==> src/rtl/id_ex_stage.sv <==
// ID/EX pipeline register and operand-select stage feeding the 64-bit ALU.
// Holds the decoded instruction for one cycle, generates the ALU control code
// at capture time, and forwards EX/MEM and MEM/WB results into the operands.
module id_ex_stage #(
    parameter int XLEN   = 64,
    parameter int REG_AW = 5
) (
    input  logic              clk,
    input  logic              reset,
    input  logic              stall,
    input  logic              flush,
    input  logic              id_valid,
    input  logic [XLEN-1:0]   id_pc,
    input  logic [XLEN-1:0]   id_rs1_data,
    input  logic [XLEN-1:0]   id_rs2_data,
    input  logic [XLEN-1:0]   id_imm,
    input  logic [REG_AW-1:0] id_rs1,
    input  logic [REG_AW-1:0] id_rs2,
    input  logic [REG_AW-1:0] id_rd,
    input  logic [1:0]        id_alu_op,
    input  logic [2:0]        id_funct3,
    input  logic              id_funct7_5,
    input  logic              id_alu_src,
    input  logic              id_reg_write,
    input  logic              id_mem_read,
    input  logic              id_mem_write,
    input  logic              id_mem_to_reg,
    input  logic              id_branch,
    input  logic              exm_reg_write,
    input  logic [REG_AW-1:0] exm_rd,
    input  logic [XLEN-1:0]   exm_result,
    input  logic              wb_reg_write,
    input  logic [REG_AW-1:0] wb_rd,
    input  logic [XLEN-1:0]   wb_data,
    output logic              ex_valid,
    output logic [XLEN-1:0]   alu_a,
    output logic [XLEN-1:0]   alu_b,
    output logic [3:0]        alu_control_signal,
    output logic [XLEN-1:0]   ex_store_data,
    output logic [XLEN-1:0]   ex_pc,
    output logic [REG_AW-1:0] ex_rd,
    output logic              ex_reg_write,
    output logic              ex_mem_read,
    output logic              ex_mem_write,
    output logic              ex_mem_to_reg,
    output logic              ex_branch
);

    localparam logic [3:0] ALU_AND = 4'b0000;
    localparam logic [3:0] ALU_OR  = 4'b0001;
    localparam logic [3:0] ALU_ADD = 4'b0010;
    localparam logic [3:0] ALU_SLL = 4'b0011;
    localparam logic [3:0] ALU_XOR = 4'b0100;
    localparam logic [3:0] ALU_SUB = 4'b0110;

    logic              valid_q, valid_d;
    logic [XLEN-1:0]   pc_q, pc_d;
    logic [XLEN-1:0]   rs1_data_q, rs1_data_d;
    logic [XLEN-1:0]   rs2_data_q, rs2_data_d;
    logic [XLEN-1:0]   imm_q, imm_d;
    logic [REG_AW-1:0] rs1_q, rs1_d;
    logic [REG_AW-1:0] rs2_q, rs2_d;
    logic [REG_AW-1:0] rd_q, rd_d;
    logic              alu_src_q, alu_src_d;
    logic              reg_write_q, reg_write_d;
    logic              mem_read_q, mem_read_d;
    logic              mem_write_q, mem_write_d;
    logic              mem_to_reg_q, mem_to_reg_d;
    logic              branch_q, branch_d;
    logic [3:0]        alu_ctrl_q, alu_ctrl_d;

    logic [3:0]        alu_ctrl_dec;
    logic              op_supported;
    logic [XLEN-1:0]   fwd_a;
    logic [XLEN-1:0]   fwd_b;

    // Decode ALU control from the ID fields; unsupported funct3 becomes a non-writing add.
    always_comb begin
        alu_ctrl_dec = ALU_ADD;
        op_supported = 1'b1;
        if (id_alu_op == 2'b00) begin
            alu_ctrl_dec = ALU_ADD;
        end else if (id_alu_op == 2'b01) begin
            alu_ctrl_dec = ALU_SUB;
        end else begin
            case (id_funct3)
                3'b000:  alu_ctrl_dec = (id_alu_op == 2'b10 && id_funct7_5) ? ALU_SUB : ALU_ADD;
                3'b111:  alu_ctrl_dec = ALU_AND;
                3'b110:  alu_ctrl_dec = ALU_OR;
                3'b100:  alu_ctrl_dec = ALU_XOR;
                3'b001:  alu_ctrl_dec = ALU_SLL;
                default: begin
                    alu_ctrl_dec = ALU_ADD;
                    op_supported = 1'b0;
                end
            endcase
        end
    end

    // Next-state: flush bubbles the control bits, stall holds, otherwise capture ID.
    always_comb begin
        valid_d      = valid_q;
        pc_d         = pc_q;
        rs1_data_d   = rs1_data_q;
        rs2_data_d   = rs2_data_q;
        imm_d        = imm_q;
        rs1_d        = rs1_q;
        rs2_d        = rs2_q;
        rd_d         = rd_q;
        alu_src_d    = alu_src_q;
        reg_write_d  = reg_write_q;
        mem_read_d   = mem_read_q;
        mem_write_d  = mem_write_q;
        mem_to_reg_d = mem_to_reg_q;
        branch_d     = branch_q;
        alu_ctrl_d   = alu_ctrl_q;
        if (flush) begin
            valid_d      = 1'b0;
            reg_write_d  = 1'b0;
            mem_read_d   = 1'b0;
            mem_write_d  = 1'b0;
            mem_to_reg_d = 1'b0;
            branch_d     = 1'b0;
        end else if (!stall) begin
            valid_d      = id_valid;
            pc_d         = id_pc;
            rs1_data_d   = id_rs1_data;
            rs2_data_d   = id_rs2_data;
            imm_d        = id_imm;
            rs1_d        = id_rs1;
            rs2_d        = id_rs2;
            rd_d         = id_rd;
            alu_src_d    = id_alu_src;
            reg_write_d  = id_reg_write & id_valid & op_supported;
            mem_read_d   = id_mem_read & id_valid;
            mem_write_d  = id_mem_write & id_valid;
            mem_to_reg_d = id_mem_to_reg & id_valid;
            branch_d     = id_branch & id_valid;
            alu_ctrl_d   = alu_ctrl_dec;
        end
    end

    // Stage registers with synchronous reset to an empty slot decoding as add.
    always_ff @(posedge clk) begin
        if (reset) begin
            valid_q      <= 1'b0;
            pc_q         <= '0;
            rs1_data_q   <= '0;
            rs2_data_q   <= '0;
            imm_q        <= '0;
            rs1_q        <= '0;
            rs2_q        <= '0;
            rd_q         <= '0;
            alu_src_q    <= 1'b0;
            reg_write_q  <= 1'b0;
            mem_read_q   <= 1'b0;
            mem_write_q  <= 1'b0;
            mem_to_reg_q <= 1'b0;
            branch_q     <= 1'b0;
            alu_ctrl_q   <= ALU_ADD;
        end else begin
            valid_q      <= valid_d;
            pc_q         <= pc_d;
            rs1_data_q   <= rs1_data_d;
            rs2_data_q   <= rs2_data_d;
            imm_q        <= imm_d;
            rs1_q        <= rs1_d;
            rs2_q        <= rs2_d;
            rd_q         <= rd_d;
            alu_src_q    <= alu_src_d;
            reg_write_q  <= reg_write_d;
            mem_read_q   <= mem_read_d;
            mem_write_q  <= mem_write_d;
            mem_to_reg_q <= mem_to_reg_d;
            branch_q     <= branch_d;
            alu_ctrl_q   <= alu_ctrl_d;
        end
    end

    // Operand forwarding: EX/MEM wins over MEM/WB, x0 is never forwarded.
    always_comb begin
        fwd_a = rs1_data_q;
        fwd_b = rs2_data_q;
        if (exm_reg_write && exm_rd != '0 && exm_rd == rs1_q) begin
            fwd_a = exm_result;
        end else if (wb_reg_write && wb_rd != '0 && wb_rd == rs1_q) begin
            fwd_a = wb_data;
        end
        if (exm_reg_write && exm_rd != '0 && exm_rd == rs2_q) begin
            fwd_b = exm_result;
        end else if (wb_reg_write && wb_rd != '0 && wb_rd == rs2_q) begin
            fwd_b = wb_data;
        end
    end

    assign alu_a              = fwd_a;
    assign alu_b              = alu_src_q ? imm_q : fwd_b;
    assign ex_store_data      = fwd_b;
    assign alu_control_signal = alu_ctrl_q;
    assign ex_valid           = valid_q;
    assign ex_pc              = pc_q;
    assign ex_rd              = rd_q;
    assign ex_reg_write       = reg_write_q;
    assign ex_mem_read        = mem_read_q;
    assign ex_mem_write       = mem_write_q;
    assign ex_mem_to_reg      = mem_to_reg_q;
    assign ex_branch          = branch_q;

endmodule

==> config.mk <==
export PLATFORM = ihp-sg13g2
export DESIGN_NAME = id_ex_stage
export DESIGN_NICKNAME = d
export VERILOG_FILES = /design/src/rtl/id_ex_stage.sv
export SDC_FILE = /design/constraint.sdc
export NUM_CORES = 1
export LEC_CHECK = 0
export BUFFER_PORTS_ARGS = -buffer_cell sg13g2_buf_2
export CAP_MARGIN = 20
export CORE_MARGIN = 35
export CORE_UTILIZATION = 46
export DETAILED_ROUTE_END_ITERATION = 10
export PLACE_DENSITY = 0.81
export SLEW_MARGIN = 20
export SYNTH_ARGS = -nofsm -noshare
export SYNTH_HDL_FRONTEND = slang
export SYNTH_SLANG_ARGS = --single-unit
==> constraint.sdc <==
create_clock -name clk -period 1.5 [get_ports clk]
set_input_delay 0.3 -clock clk [delete_from_list [all_inputs] [get_ports clk]]
set_output_delay 0.3 -clock clk [all_outputs]
set_load 0.05 [all_outputs]
==> results of run 1 <==
-- final cells by class --
cell class | count | area [um2]
Clock buffer | 50 | 2072
Clock inverter | 1 | 5.443
Fill cell | 2313 | 15740
Inverter | 135 | 734.8
Multi-Input combinational cell | 1400 | 13780
Sequential cell | 281 | 13770
Tie cell | 282 | 2047
Timing Repair Buffer | 1149 | 15310
-- worst register-to-register path, delay by kind of cell, from the launching register on --
family / cells / stage delay (ns)
compound gates: 1 / 0.09
buf+inv: 1 / 0.13
flops: 1 / 0.24
simple gates: 1 / 0.09
-- Yosys cell counts, types with 8 or more instances --
cell      count  area (um2)
mux2_1      129        2341
buf_1        60       435.5
a21oi_1     402        3647
buf_8         8       188.7
dfrbpq_1    281       13770
inv_1       135       734.8
buf_2        68       616.9
nand2_1     616        4471
buf_4        34       493.5
xor2_1       11       159.7
a221oi_1     66       958.0
nor2_1        8       58.06
o21ai_1     130        1179
-- how the worst max path moves through the flow --
stage,startpoint,depth (start not counted),end,slack (ns)
after global placement,wb_rd[0],10,alu_b[54],-0.49
after floorplan,wb_rd[2],7,alu_b[37],-0.29
after detailed placement,exm_rd[1],9,alu_b[54],-0.55
after global routing,rs2_q[1],11,alu_b[7],-0.89
after CTS,rs2_q[1],11,alu_b[38],-0.64
final,rs2_q[0],10,alu_b[7],-0.82
-- through the flow --
stage,power (mW),hold WS (ns),TNS (ns)
after floorplan,12.38,0.2773,-21.45
after global placement,13.68,0.2803,-74.70
after detailed placement,13.76,0.2891,-84.74
after CTS,20.92,0.1119,-103.98
after global routing,21.71,0.09984,-139.66
final,21.31,0.1514,-119.13
-- placed cells by master (no fill, tap or decap) --
cell,synthesis,final
nand2_1,616,614
o21ai_1,130,130
dfrbpq_2,0,5
nor2b_1,1,1
nand4_1,2,2
nand3b_1,1,1
a22oi_1,6,6
tielo,1,1
a21oi_1,402,335
mux2_1,129,64
buf_8,8,206
nor4_1,3,1
dfrbpq_1,281,276
buf_16,7,98
inv_1,135,136
nand2b_1,2,2
xor2_1,11,11
buf_1,60,252
buf_4,34,76
nand2_2,0,2
and4_2,0,1
a21oi_2,0,67
xnor2_1,7,7
a221oi_1,66,66
and2_2,1,2
nor2_1,8,8
tiehi,1,281
nand3_1,2,2
a21o_1,1,1
nor3_1,2,2
and2_1,2,1
nor4_2,3,5
buf_2,68,567
or2_1,4,4
mux2_2,0,65
-- power breakdown --
group,total (mW),internal [mW],switching (mW)
sequential,10.7,10.5,0.137
clock,6.79,4.40,2.39
combinational,3.84,1.62,2.22
total,21.3,16.6,4.74
-- logic make-up (layout without fill, tap and decap cells) --
family / Yosys count / in the layout / synth area share
mux: 129 / 129 / 0.07845
buf+inv: 312 / 1335 / 0.09341
xor+xnor: 18 / 18 / 0.008757
flops: 281 / 281 / 0.4614
other cells: 2 / 282 / 0.0004865
simple gates: 648 / 648 / 0.1610
compound gates: 605 / 605 / 0.1965
-- metal layers --
layer	up-vias	part of all wire
Metal5	-	0.0087
Metal4	143	0.14
Metal3	2076	0.42
Metal2	10349	0.44
Metal1	9245	-
-- what timing repair did --
| item | CTS | global route |
|---|---|---|
| setup endpoints to repair | 192 | 192 |
| pin swaps | 94 | 94 |
| gates resized for setup | 422 | 66 |
| hold buffers | 0 | 0 |
| setup buffers | 40 | 47 |
==> flow_summary_export.csv, run 1 <==
group,metric,value,unit
hold_path,hold_path_depth,3,
status,status,"finished with violations",
hold_path,min_from,"id_rs1_data[7]",
clock_tree,root_buffer,"buf_8",
global_routing,busiest_layer,"Metal2",
pwr,peakVddDrop,13380,uV
setup_path,critical_path_class,"register to output pin",
status,failed_checks,"negative setup slack",
global_routing,grt_max_degree,9,
final_layout,instances_no_fill,3298,
detailed_routing,antenna_left,0,
yosys,yosys_warnings,1,
setup_path,max_stage_delay,0.22,ns
clock_tree,cts_sinks,281,
setup_path,crit_fanout,8,
yosys,synth-seq-cells,281,
setup_path,r2r_start,"rs2_q[0]",
die,dieArea,105400,um2
timing,fin_crit,2.325,ns
setup_path,cp.arrival,2.02,ns
timing,drv_fanout,0,
global_routing,track_usage,0.1521,
timing,fin_crit_sh,1.550,
die,die_height,324.7,um
final_layout,finalNetCount,3722,
timing,timing.final.ws_setup,-0.8248,ns
die,rows,66,
place,place_area,40890,um2
final_layout,area_delta_synth_final,59.96,%
final_layout,drive_gt1_frac,0.3317,
clock_tree,clockBufferDepth,3,
yosys,synth_area,29840,um2
detailed_routing,drtIter0Drc,2585,
place,port_buffers,697,
setup_path,cp_slowest_cell,"dfrbpq_1",
hold_path,min_to,"rs1_data_q[7]",
timing,worst_pin_slew,0.3502,ns
timing,fmax,430.1,MHz
detailed_routing,viasPerCell,6.614,
setup_path,cpLargestDelayFamily,"buffers and inverters",
timing,slew_viol_final,0,
detailed_routing,dr.pass1.iters,5,
clock_tree,path_clk_slew,0.03,ns
die,die_w,324.7,um
timing,fin_skew,0,ns
detailed_routing,wl_metal3,57340,um
yosys,synth.distinct_cells,31,
die,core-area,63470,um2
setup_path,crit_path_end_kind,"output pin",
yosys,ys_seq_area_frac,0.4614,
setup_path,r2r_slack,0.82,ns
detailed_routing,via_count,21813,
place,gp_congestion,0.6560,
place,dp_hpwl,99350,um
detailed_routing,metal4_wirelength,18470,um
timing,finalHoldViolCount,0,
clock_tree,clock_latency,0.31,ns
timing,finalSetupViolCount,192,
place,post-place-cells,3168,
place,dp_worst_setup_slack,-0.5490,ns
timing,rsz0062_at_grt,"yes",
final_layout,design_area,47730,um2
yosys,synth_ff_type,"dfrbpq_1",
pwr,power_density,446.5,nW/um2
clock_tree,numCtsBuffers,45,
global_routing,use_metal3,0.2360,
detailed_routing,wl_metal2,59760,um
pwr,p_leak,1546,nW
setup_path,r2r_end,"rs2_q[0]",
clock_tree,cts_tree,"built",
detailed_routing,route.detailed.drc,0,
global_routing,grt_pass1_vias,19757,
job,drv_cap,0,
setup_path,worstSetupStartpointType,"register",
die,io_pins,699,
global_routing,globalRoutemetal4Util,0.02568,
final_layout,fin_util,0.7520,
die,n_tap_cell,0,
setup_path,timing.critical_path.buf_inv,5,
global_routing,grt_antenna_before_repair,0,
global_routing,use_metal2,0.3592,
setup_path,required,1.20,ns
die,start_util,0.4701,
detailed_routing,wl_per_cell,41.47,um
final_layout,antenna_cells,0,
setup_path,reg2regPathDepth,3,
detailed_routing,routed_wl,136800,um
global_routing,gr-total-overflow,0,
hold_path,min_path_type,"input pin to register",
yosys,netlist_instances,1995,
yosys,avgSynthCellArea,14.96,um2
timing,slew_headroom,0.8603,
clock_tree,h-tree-depth,3,
global_routing,grt_pass1_wl,177600,um
setup_path,crit_path_cell_trace,"or2_1 -> a221oi_1 -> buf_2 -> and2_2 -> buf_8 -> buf_2 -> buf_1 -> a221oi_1 -> o21ai_1 -> buf_4",
Note: power is estimated with default switching activity, not from simulation.
==> inputs of run 2 (changes only) <==
--- a/config.mk
+++ b/config.mk
@@ -11,6 +11,7 @@
 export CORE_UTILIZATION = 46
 export DETAILED_ROUTE_END_ITERATION = 10
 export PLACE_DENSITY = 0.81
+export SETUP_SLACK_MARGIN = 0.15
 export SLEW_MARGIN = 20
 export SYNTH_ARGS = -nofsm -noshare
 export SYNTH_HDL_FRONTEND = slang
==> run 2 against run 1 <==
Against the previous run:
- the run still ends with negative setup slack unresolved
- clock skew stayed put
- utilization rose by 1.6 points
- routed wire length increased by 1.4%
- setup slack better by 0.088 ns
- sequential cell count is the same
- register-to-register slack barely moved
- combinational power increased by 2%
- global-route usage down 0.30 points
- first-iteration DRC count grew 2.5%
- sequential share of layout area down 0.58 points
==> flow_summary_export.csv, run 2 (synthesized netlist as in run 1, its figures left out) <==
group,metric,value,unit
final_layout,drive_gt1_frac,0.3551,
final_layout,fin_util,0.7677,
setup_path,reg2regPathDepth,5,
die,rows,66,
hold_path,min_path_type,"input pin to register",
final_layout,multiInputGateArea,14070,um2
setup_path,max_stage_delay,0.26,ns
status,status,"finished with violations",
final_layout,finalNetCount,3730,
setup_path,cp.arrival,1.94,ns
detailed_routing,routed_wl,138700,um
setup_path,crit_fanout,8,
clock_tree,root_buffer,"buf_8",
timing,fin_hold_ws,0.1540,ns
place,dp_hpwl,98740,um
final_layout,layout_commonest_cell,"nand2_1",
detailed_routing,top_layer,"Metal5",
setup_path,required,1.20,ns
clock_tree,h-tree-depth,3,
detailed_routing,route.detailed.drc,0,
timing,fin_crit_sh,1.491,
setup_path,worstSetupStartpointType,"register",
clock_tree,cts_sinks,281,
status,failed_checks,"negative setup slack",
pwr,p_leak,1516,nW
detailed_routing,viasPerCell,6.596,
detailed_routing,metal4_wirelength,17970,um
timing,finalSetupViolCount,192,
clock_tree,numCtsBuffers,45,
timing,slew_headroom,0.8561,
final_layout,seqCellArea,13780,um2
hold_path,hold_path_depth,3,
final_layout,antenna_cells,0,
die,die_w,324.7,um
final_layout,instances_no_fill,3306,
timing,finalHoldViolCount,0,
global_routing,gr-total-overflow,0,
detailed_routing,via_count,21806,
setup_path,cp_slowest_cell,"a221oi_1",
clock_tree,clockBufferDepth,3,
setup_path,r2r_slack,0.82,ns
final_layout,final_cell_mix,"nand2_1, buf_2, a21oi_1, tiehi, dfrbpq_1",
setup_path,critical_path_class,"register to output pin",
setup_path,critPathMostFrequentCell,"buf_16",
global_routing,track_usage,0.1492,
pwr,peakVddDrop,13810,uV
job,drv_cap,0,
timing,rsz0062_at_grt,"yes",
timing,fin_crit,2.236,ns
timing,fmax,447.1,MHz
clock_tree,path_clk_slew,0.03,ns
global_routing,grt_max_degree,9,
detailed_routing,drtIter0Drc,2650,
global_routing,grt_pass1_vias,19635,
die,start_util,0.4701,
place,port_buffers,697,
die,io_pins,699,
setup_path,crit_path_cell_trace,"xor2_1 -> nor4_2 -> buf_2 -> buf_8 -> buf_16 -> buf_16 -> a21oi_2 -> a221oi_1 -> o21ai_1 -> buf_4",
global_routing,grt_antenna_before_repair,0,
timing,drv_fanout,0,
place,post-place-cells,3164,
clock_tree,cts_tree,"built",
timing,timing.final.ws_setup,-0.7365,ns
detailed_routing,dr.pass1.iters,7,
timing,slew_viol_final,0,
die,n_tap_cell,0,
timing,worst_pin_slew,0.3609,ns
detailed_routing,wl_per_cell,41.96,um
die,die_height,324.7,um
pwr,power_density,439.4,nW/um2
final_layout,fillers,2236,
place,gp_congestion,0.6599,
die,dieArea,105400,um2
timing,fin_skew,0,ns
detailed_routing,wl_metal3,58300,um
setup_path,crit_path_end_kind,"output pin",
die,core-area,63470,um2
global_routing,grt_pass1_wl,175100,um
clock_tree,clock_latency,0.31,ns
detailed_routing,wl_metal2,60870,um
detailed_routing,antenna_left,0,
final_layout,area_delta_synth_final,63.30,%
run 2: cell count changes in the layout (fill, tap and decap cells not counted), moves of 6 or more:
cell | previous run | this run
buf_2 | 567 | 561
a21oi_1 | 335 | 282
a21oi_2 | 67 | 120
buf_1 | 252 | 237
buf_16 | 98 | 105
buf_8 | 206 | 231
run 2: layout make-up:
type / count / share of cell area
clock buffers: 50 / 0.04253
clock inverters: 1 / 0.0001117
inverters: 135 / 0.01508
multi-input cells: 1400 / 0.2888
flip-flops and latches: 281 / 0.2829
tie cells: 282 / 0.04201
repair buffers: 1157 / 0.3286
run 2: worst paths after layout:
path	from	endpoint
max	rs2_q[1]	alu_b[11]
max reg2reg	rs2_q[1]	rs2_q[1]
min	id_rs2_data[32]	rs2_data_q[32]
min reg2reg	imm_q[24]	imm_q[24]
run 2: worst max-delay path: cells and delay by family (launching register included):
kind | cells | cell delay [ns]
AO/OA/AOI/OAI | 3 | 0.55
AND/OR/NAND/NOR | 1 | 0.22
buffers and inverters | 5 | 0.54
XOR/XNOR | 1 | 0.12
flip-flops | 1 | 0.19
run 2: where the power goes:
part	total (mW)	internal [mW]	switching (mW)
sequential	10.7	10.5	0.140
combinational	3.93	1.67	2.25
clock	6.80	4.40	2.39
total	21.4	16.6	4.79
run 2: metrics by stage:
stage | TNS [ns] | power (mW) | instance area [um2] | setup WS, ns
6_report | -98.66 | 21.41 | 48720 | -0.7365
5_1_grt | -118.19 | 21.80 | 48720 | -0.7948
4_1_cts | -91.89 | 20.87 | 46780 | -0.5558
3_5_place_dp | -78.00 | 13.72 | 40860 | -0.4940
3_3_place_gp | -70.98 | 13.64 | 40850 | -0.4522
2_1_floorplan | -21.45 | 12.39 | 32360 | -0.2874
run 2: timing repair:
item / CTS / global route
setup endpoints to repair: 192 / 192
pin swaps: 80 / 85
setup buffers: 27 / 64
hold buffers: 0 / 0
resized for setup: 452 / 151
run 2: metal layers:
layer / up-vias / GRT usage
Metal5: - / 0.003265
Metal4: 230 / 0.02103
Metal3: 2049 / 0.2369
Metal2: 10265 / 0.3478
Metal1: 9262 / -
==> inputs of run 3 (changes only) <==
--- a/config.mk
+++ b/config.mk
@@ -5,6 +5,7 @@
 export SDC_FILE = /design/constraint.sdc
 export NUM_CORES = 1
 export LEC_CHECK = 0
+export ABC_AREA = 1
 export BUFFER_PORTS_ARGS = -buffer_cell sg13g2_buf_2
 export CAP_MARGIN = 20
 export CORE_MARGIN = 35
==> run 3 against run 2 <==
Against the previous run:
- the flow still finishes with violations (negative setup slack)
- utilization decreased by 2.3 points
- non-clock buffer count decreased by 47
- critical path depth increased by 2
==> flow_summary_export.csv, run 3 <==
group,metric,value,unit
timing,worst_pin_slew,0.2804,ns
yosys,ys_seq_area_frac,0.4581,
die,n_tap_cell,0,
setup_path,cpLargestDelayFamily,"buffers and inverters",
clock_tree,numCtsBuffers,45,
pwr,p_leak,1570,nW
yosys,yosys_warnings,1,
pwr,power_frac_seq,0.488,
die,rows,66,
pwr,power,22.34,mW
hold_path,min_path_type,"input pin to register",
detailed_routing,antenna_left,0,
yosys,avgSynthCellArea,13.74,um2
final_layout,fin_util,0.7446,
final_layout,design_area,47440,um2
yosys,netlist_instances,2188,
yosys,synth-seq-cells,281,
place,post-place-cells,3362,
global_routing,track_usage,0.1425,
global_routing,gr-total-overflow,0,
yosys,synth_area,30060,um2
pwr,p_sw_frac,0.2360,
setup_path,max_stage_delay,0.24,ns
timing,setup_tns,-91.28,ns
final_layout,layout_commonest_cell,"buf_2",
clock_tree,cts_sinks,281,
place,dp_worst_setup_slack,-0.5144,ns
final_layout,drive_gt1_frac,0.3400,
final_layout,final_cell_mix,"buf_2, inv_1, tiehi, a21oi_1, o21ai_1",
yosys,yosysMostFrequentCell,"inv_1",
setup_path,reg2regPathDepth,4,
final_layout,finalNetCount,3880,
global_routing,grt_pass1_vias,19577,
die,io_pins,699,
clock_tree,h-tree-depth,3,
setup_path,timing.critical_path.buf_inv,5,
global_routing,grt_pass1_wl,167700,um
place,place_area,40690,um2
setup_path,crit_path_end_kind,"output pin",
timing,slew_viol_final,0,
timing,timing.final.ws_setup,-0.6297,ns
yosys,synth_commonest_cells,"inv_1, dfrbpq_1, a21oi_1, o21ai_1, nand2_1",
timing,fin_hold_ws,0.1189,ns
status,failed_checks,"negative setup slack",
setup_path,cp.arrival,1.83,ns
timing,fin_crit,2.130,ns
pwr,combPwrFrac,0.208,
yosys,synthTopCellsByArea,"dfrbpq_1, a21oi_1, o21ai_1",
job,drv_cap,0,
clock_tree,clock_latency,0.31,ns
detailed_routing,wl_per_cell,37.55,um
final_layout,antenna_cells,0,
place,port_buffers,697,
status,status,"finished with violations",
pwr,clkPwrFrac,0.304,
detailed_routing,route.detailed.drc,0,
timing,finalSetupViolCount,192,
timing,drv_fanout,0,
place,gp_congestion,0.6700,
yosys,synth.distinct_cells,25,
yosys,synth_top_cell_by_area,"dfrbpq_1",
die,die_height,325.6,um
setup_path,worstSetupStartpointType,"register",
setup_path,required,1.20,ns
yosys,synth.top_cell.area_share,0.4581,
clock_tree,path_clk_slew,0.03,ns
setup_path,cp_slowest_cell,"a22oi_1",
die,start_util,0.4718,
die,core-area,63710,um2
clock_tree,cts_tree,"built",
hold_path,hold_path_depth,2,
timing,fin_skew,0,ns
setup_path,crit_fanout,7,
timing,slew_headroom,0.8882,
die,die_w,325.6,um
timing,fmax,469.6,MHz
detailed_routing,drtIter0Drc,2173,
detailed_routing,via_count,21392,
timing,fin_crit_sh,1.420,
place,dp_hpwl,98220,um
clock_tree,clockBufferDepth,3,
global_routing,grt_antenna_before_repair,0,
pwr,switchingPower,5.274,mW
detailed_routing,viasPerCell,6.190,
final_layout,fillers,2484,
pwr,power_density,471.0,nW/um2
setup_path,crit_path_cell_trace,"buf_2 -> xnor2_1 -> nand2_1 -> nor3_2 -> nand2_2 -> buf_8 -> buf_16 -> buf_16 -> nor2b_2 -> nor2_2 -> a22oi_1 -> buf_8",
final_layout,area_delta_synth_final,57.84,%
final_layout,instances_no_fill,3456,
timing,finalHoldViolCount,0,
setup_path,cp.depth,12,
setup_path,critical_path_class,"register to output pin",
yosys,synth_ff_type,"dfrbpq_1",
pwr,peakVddDrop,19820,uV
global_routing,grt_max_degree,9,
die,dieArea,106000,um2
pwr,internal-power,17.07,mW
detailed_routing,routed_wl,129800,um
timing,rsz0062_at_grt,"yes",
detailed_routing,dr.pass1.iters,7,
clock_tree,root_buffer,"buf_8",
## run 3: changes by cell type in the layout (fill, tap and decap cells not counted), moves of 46 or more
cell / change
nor2_1: +46
nand2_2: +130
buf_4: -46
nor2b_1: +50
nand3_1: +196
mux2_1: -64
a221oi_1: -66
a22oi_1: +63
a21oi_2: -119
nand2_1: -415
and2_2: +62
inv_1: +211
o21ai_1: +146
mux2_2: -65
## run 3: kinds of logic (layout without fill, tap and decap cells)
kind of cell / count (synthesis) / in the layout / share of synthesized area
buf+inv: 521 / 1509 / 0.1328
xor+xnor: 20 / 20 / 0.009660
other cells: 2 / 282 / 0.0004830
compound gates: 624 / 624 / 0.1926
simple gates: 740 / 740 / 0.2064
flops: 281 / 281 / 0.4581
## run 3: layout make-up
cell class | count | area, um2 | area share
clock inverters | 1 | 5.443 | 0.0001147
inverters | 348 | 1901 | 0.04008
flip-flops and latches | 281 | 13780 | 0.2905
clock buffers | 50 | 2072 | 0.04368
repair buffers | 1110 | 14830 | 0.3126
multi-input cells | 1384 | 12800 | 0.2699
tie cells | 282 | 2047 | 0.04314
## run 3: power by group through the flow
stage | Combinational [mW] | Sequential [mW] | Clock [mW]
2_1_floorplan | 1.97 | 11.1 | 0
3_3_place_gp | 3.53 | 11.0 | 0
3_5_place_dp | 3.61 | 11.0 | 0
4_1_cts | 4.31 | 10.9 | 6.75
5_1_grt | 4.84 | 10.9 | 7.01
6_report | 4.64 | 10.9 | 6.79
## run 3: path summary, 6_finish.rpt
path                                               to  startpoint  slack [ns]
worst max register to register              alu_src_q   alu_src_q        0.79
worst min-delay path            alu_control_signal[0]       reset        0.12
worst max-delay path                        alu_a[23]    rs1_q[4]       -0.63
worst min register to register               ex_valid    ex_valid        0.32
## run 3: worst register-to-register path, stage delays in order, from the launching register on
cell	delay, ns
dfrbpq_1	0.19
inv_1	0.07
buf_4	0.15
buf_1	0.11
a21oi_1	0.06
## run 3: what timing repair did
item                                    CTS  global route
endpoints found under the setup margin  192           193
gates resized for setup                 442           112
pin swaps                                72            92
hold buffers                              0             0
setup buffers                            18            25
## run 3: per-layer routing
| metal | vias to the layer above | wire [um] | global-route usage |
|---|---|---|---|
| Metal5 | - | 955 | 0.001089 |
| Metal4 | 125 | 14760 | 0.02178 |
| Metal3 | 1755 | 57700 | 0.2375 |
| Metal2 | 9961 | 56370 | 0.3185 |
| Metal1 | 9551 | - | - |
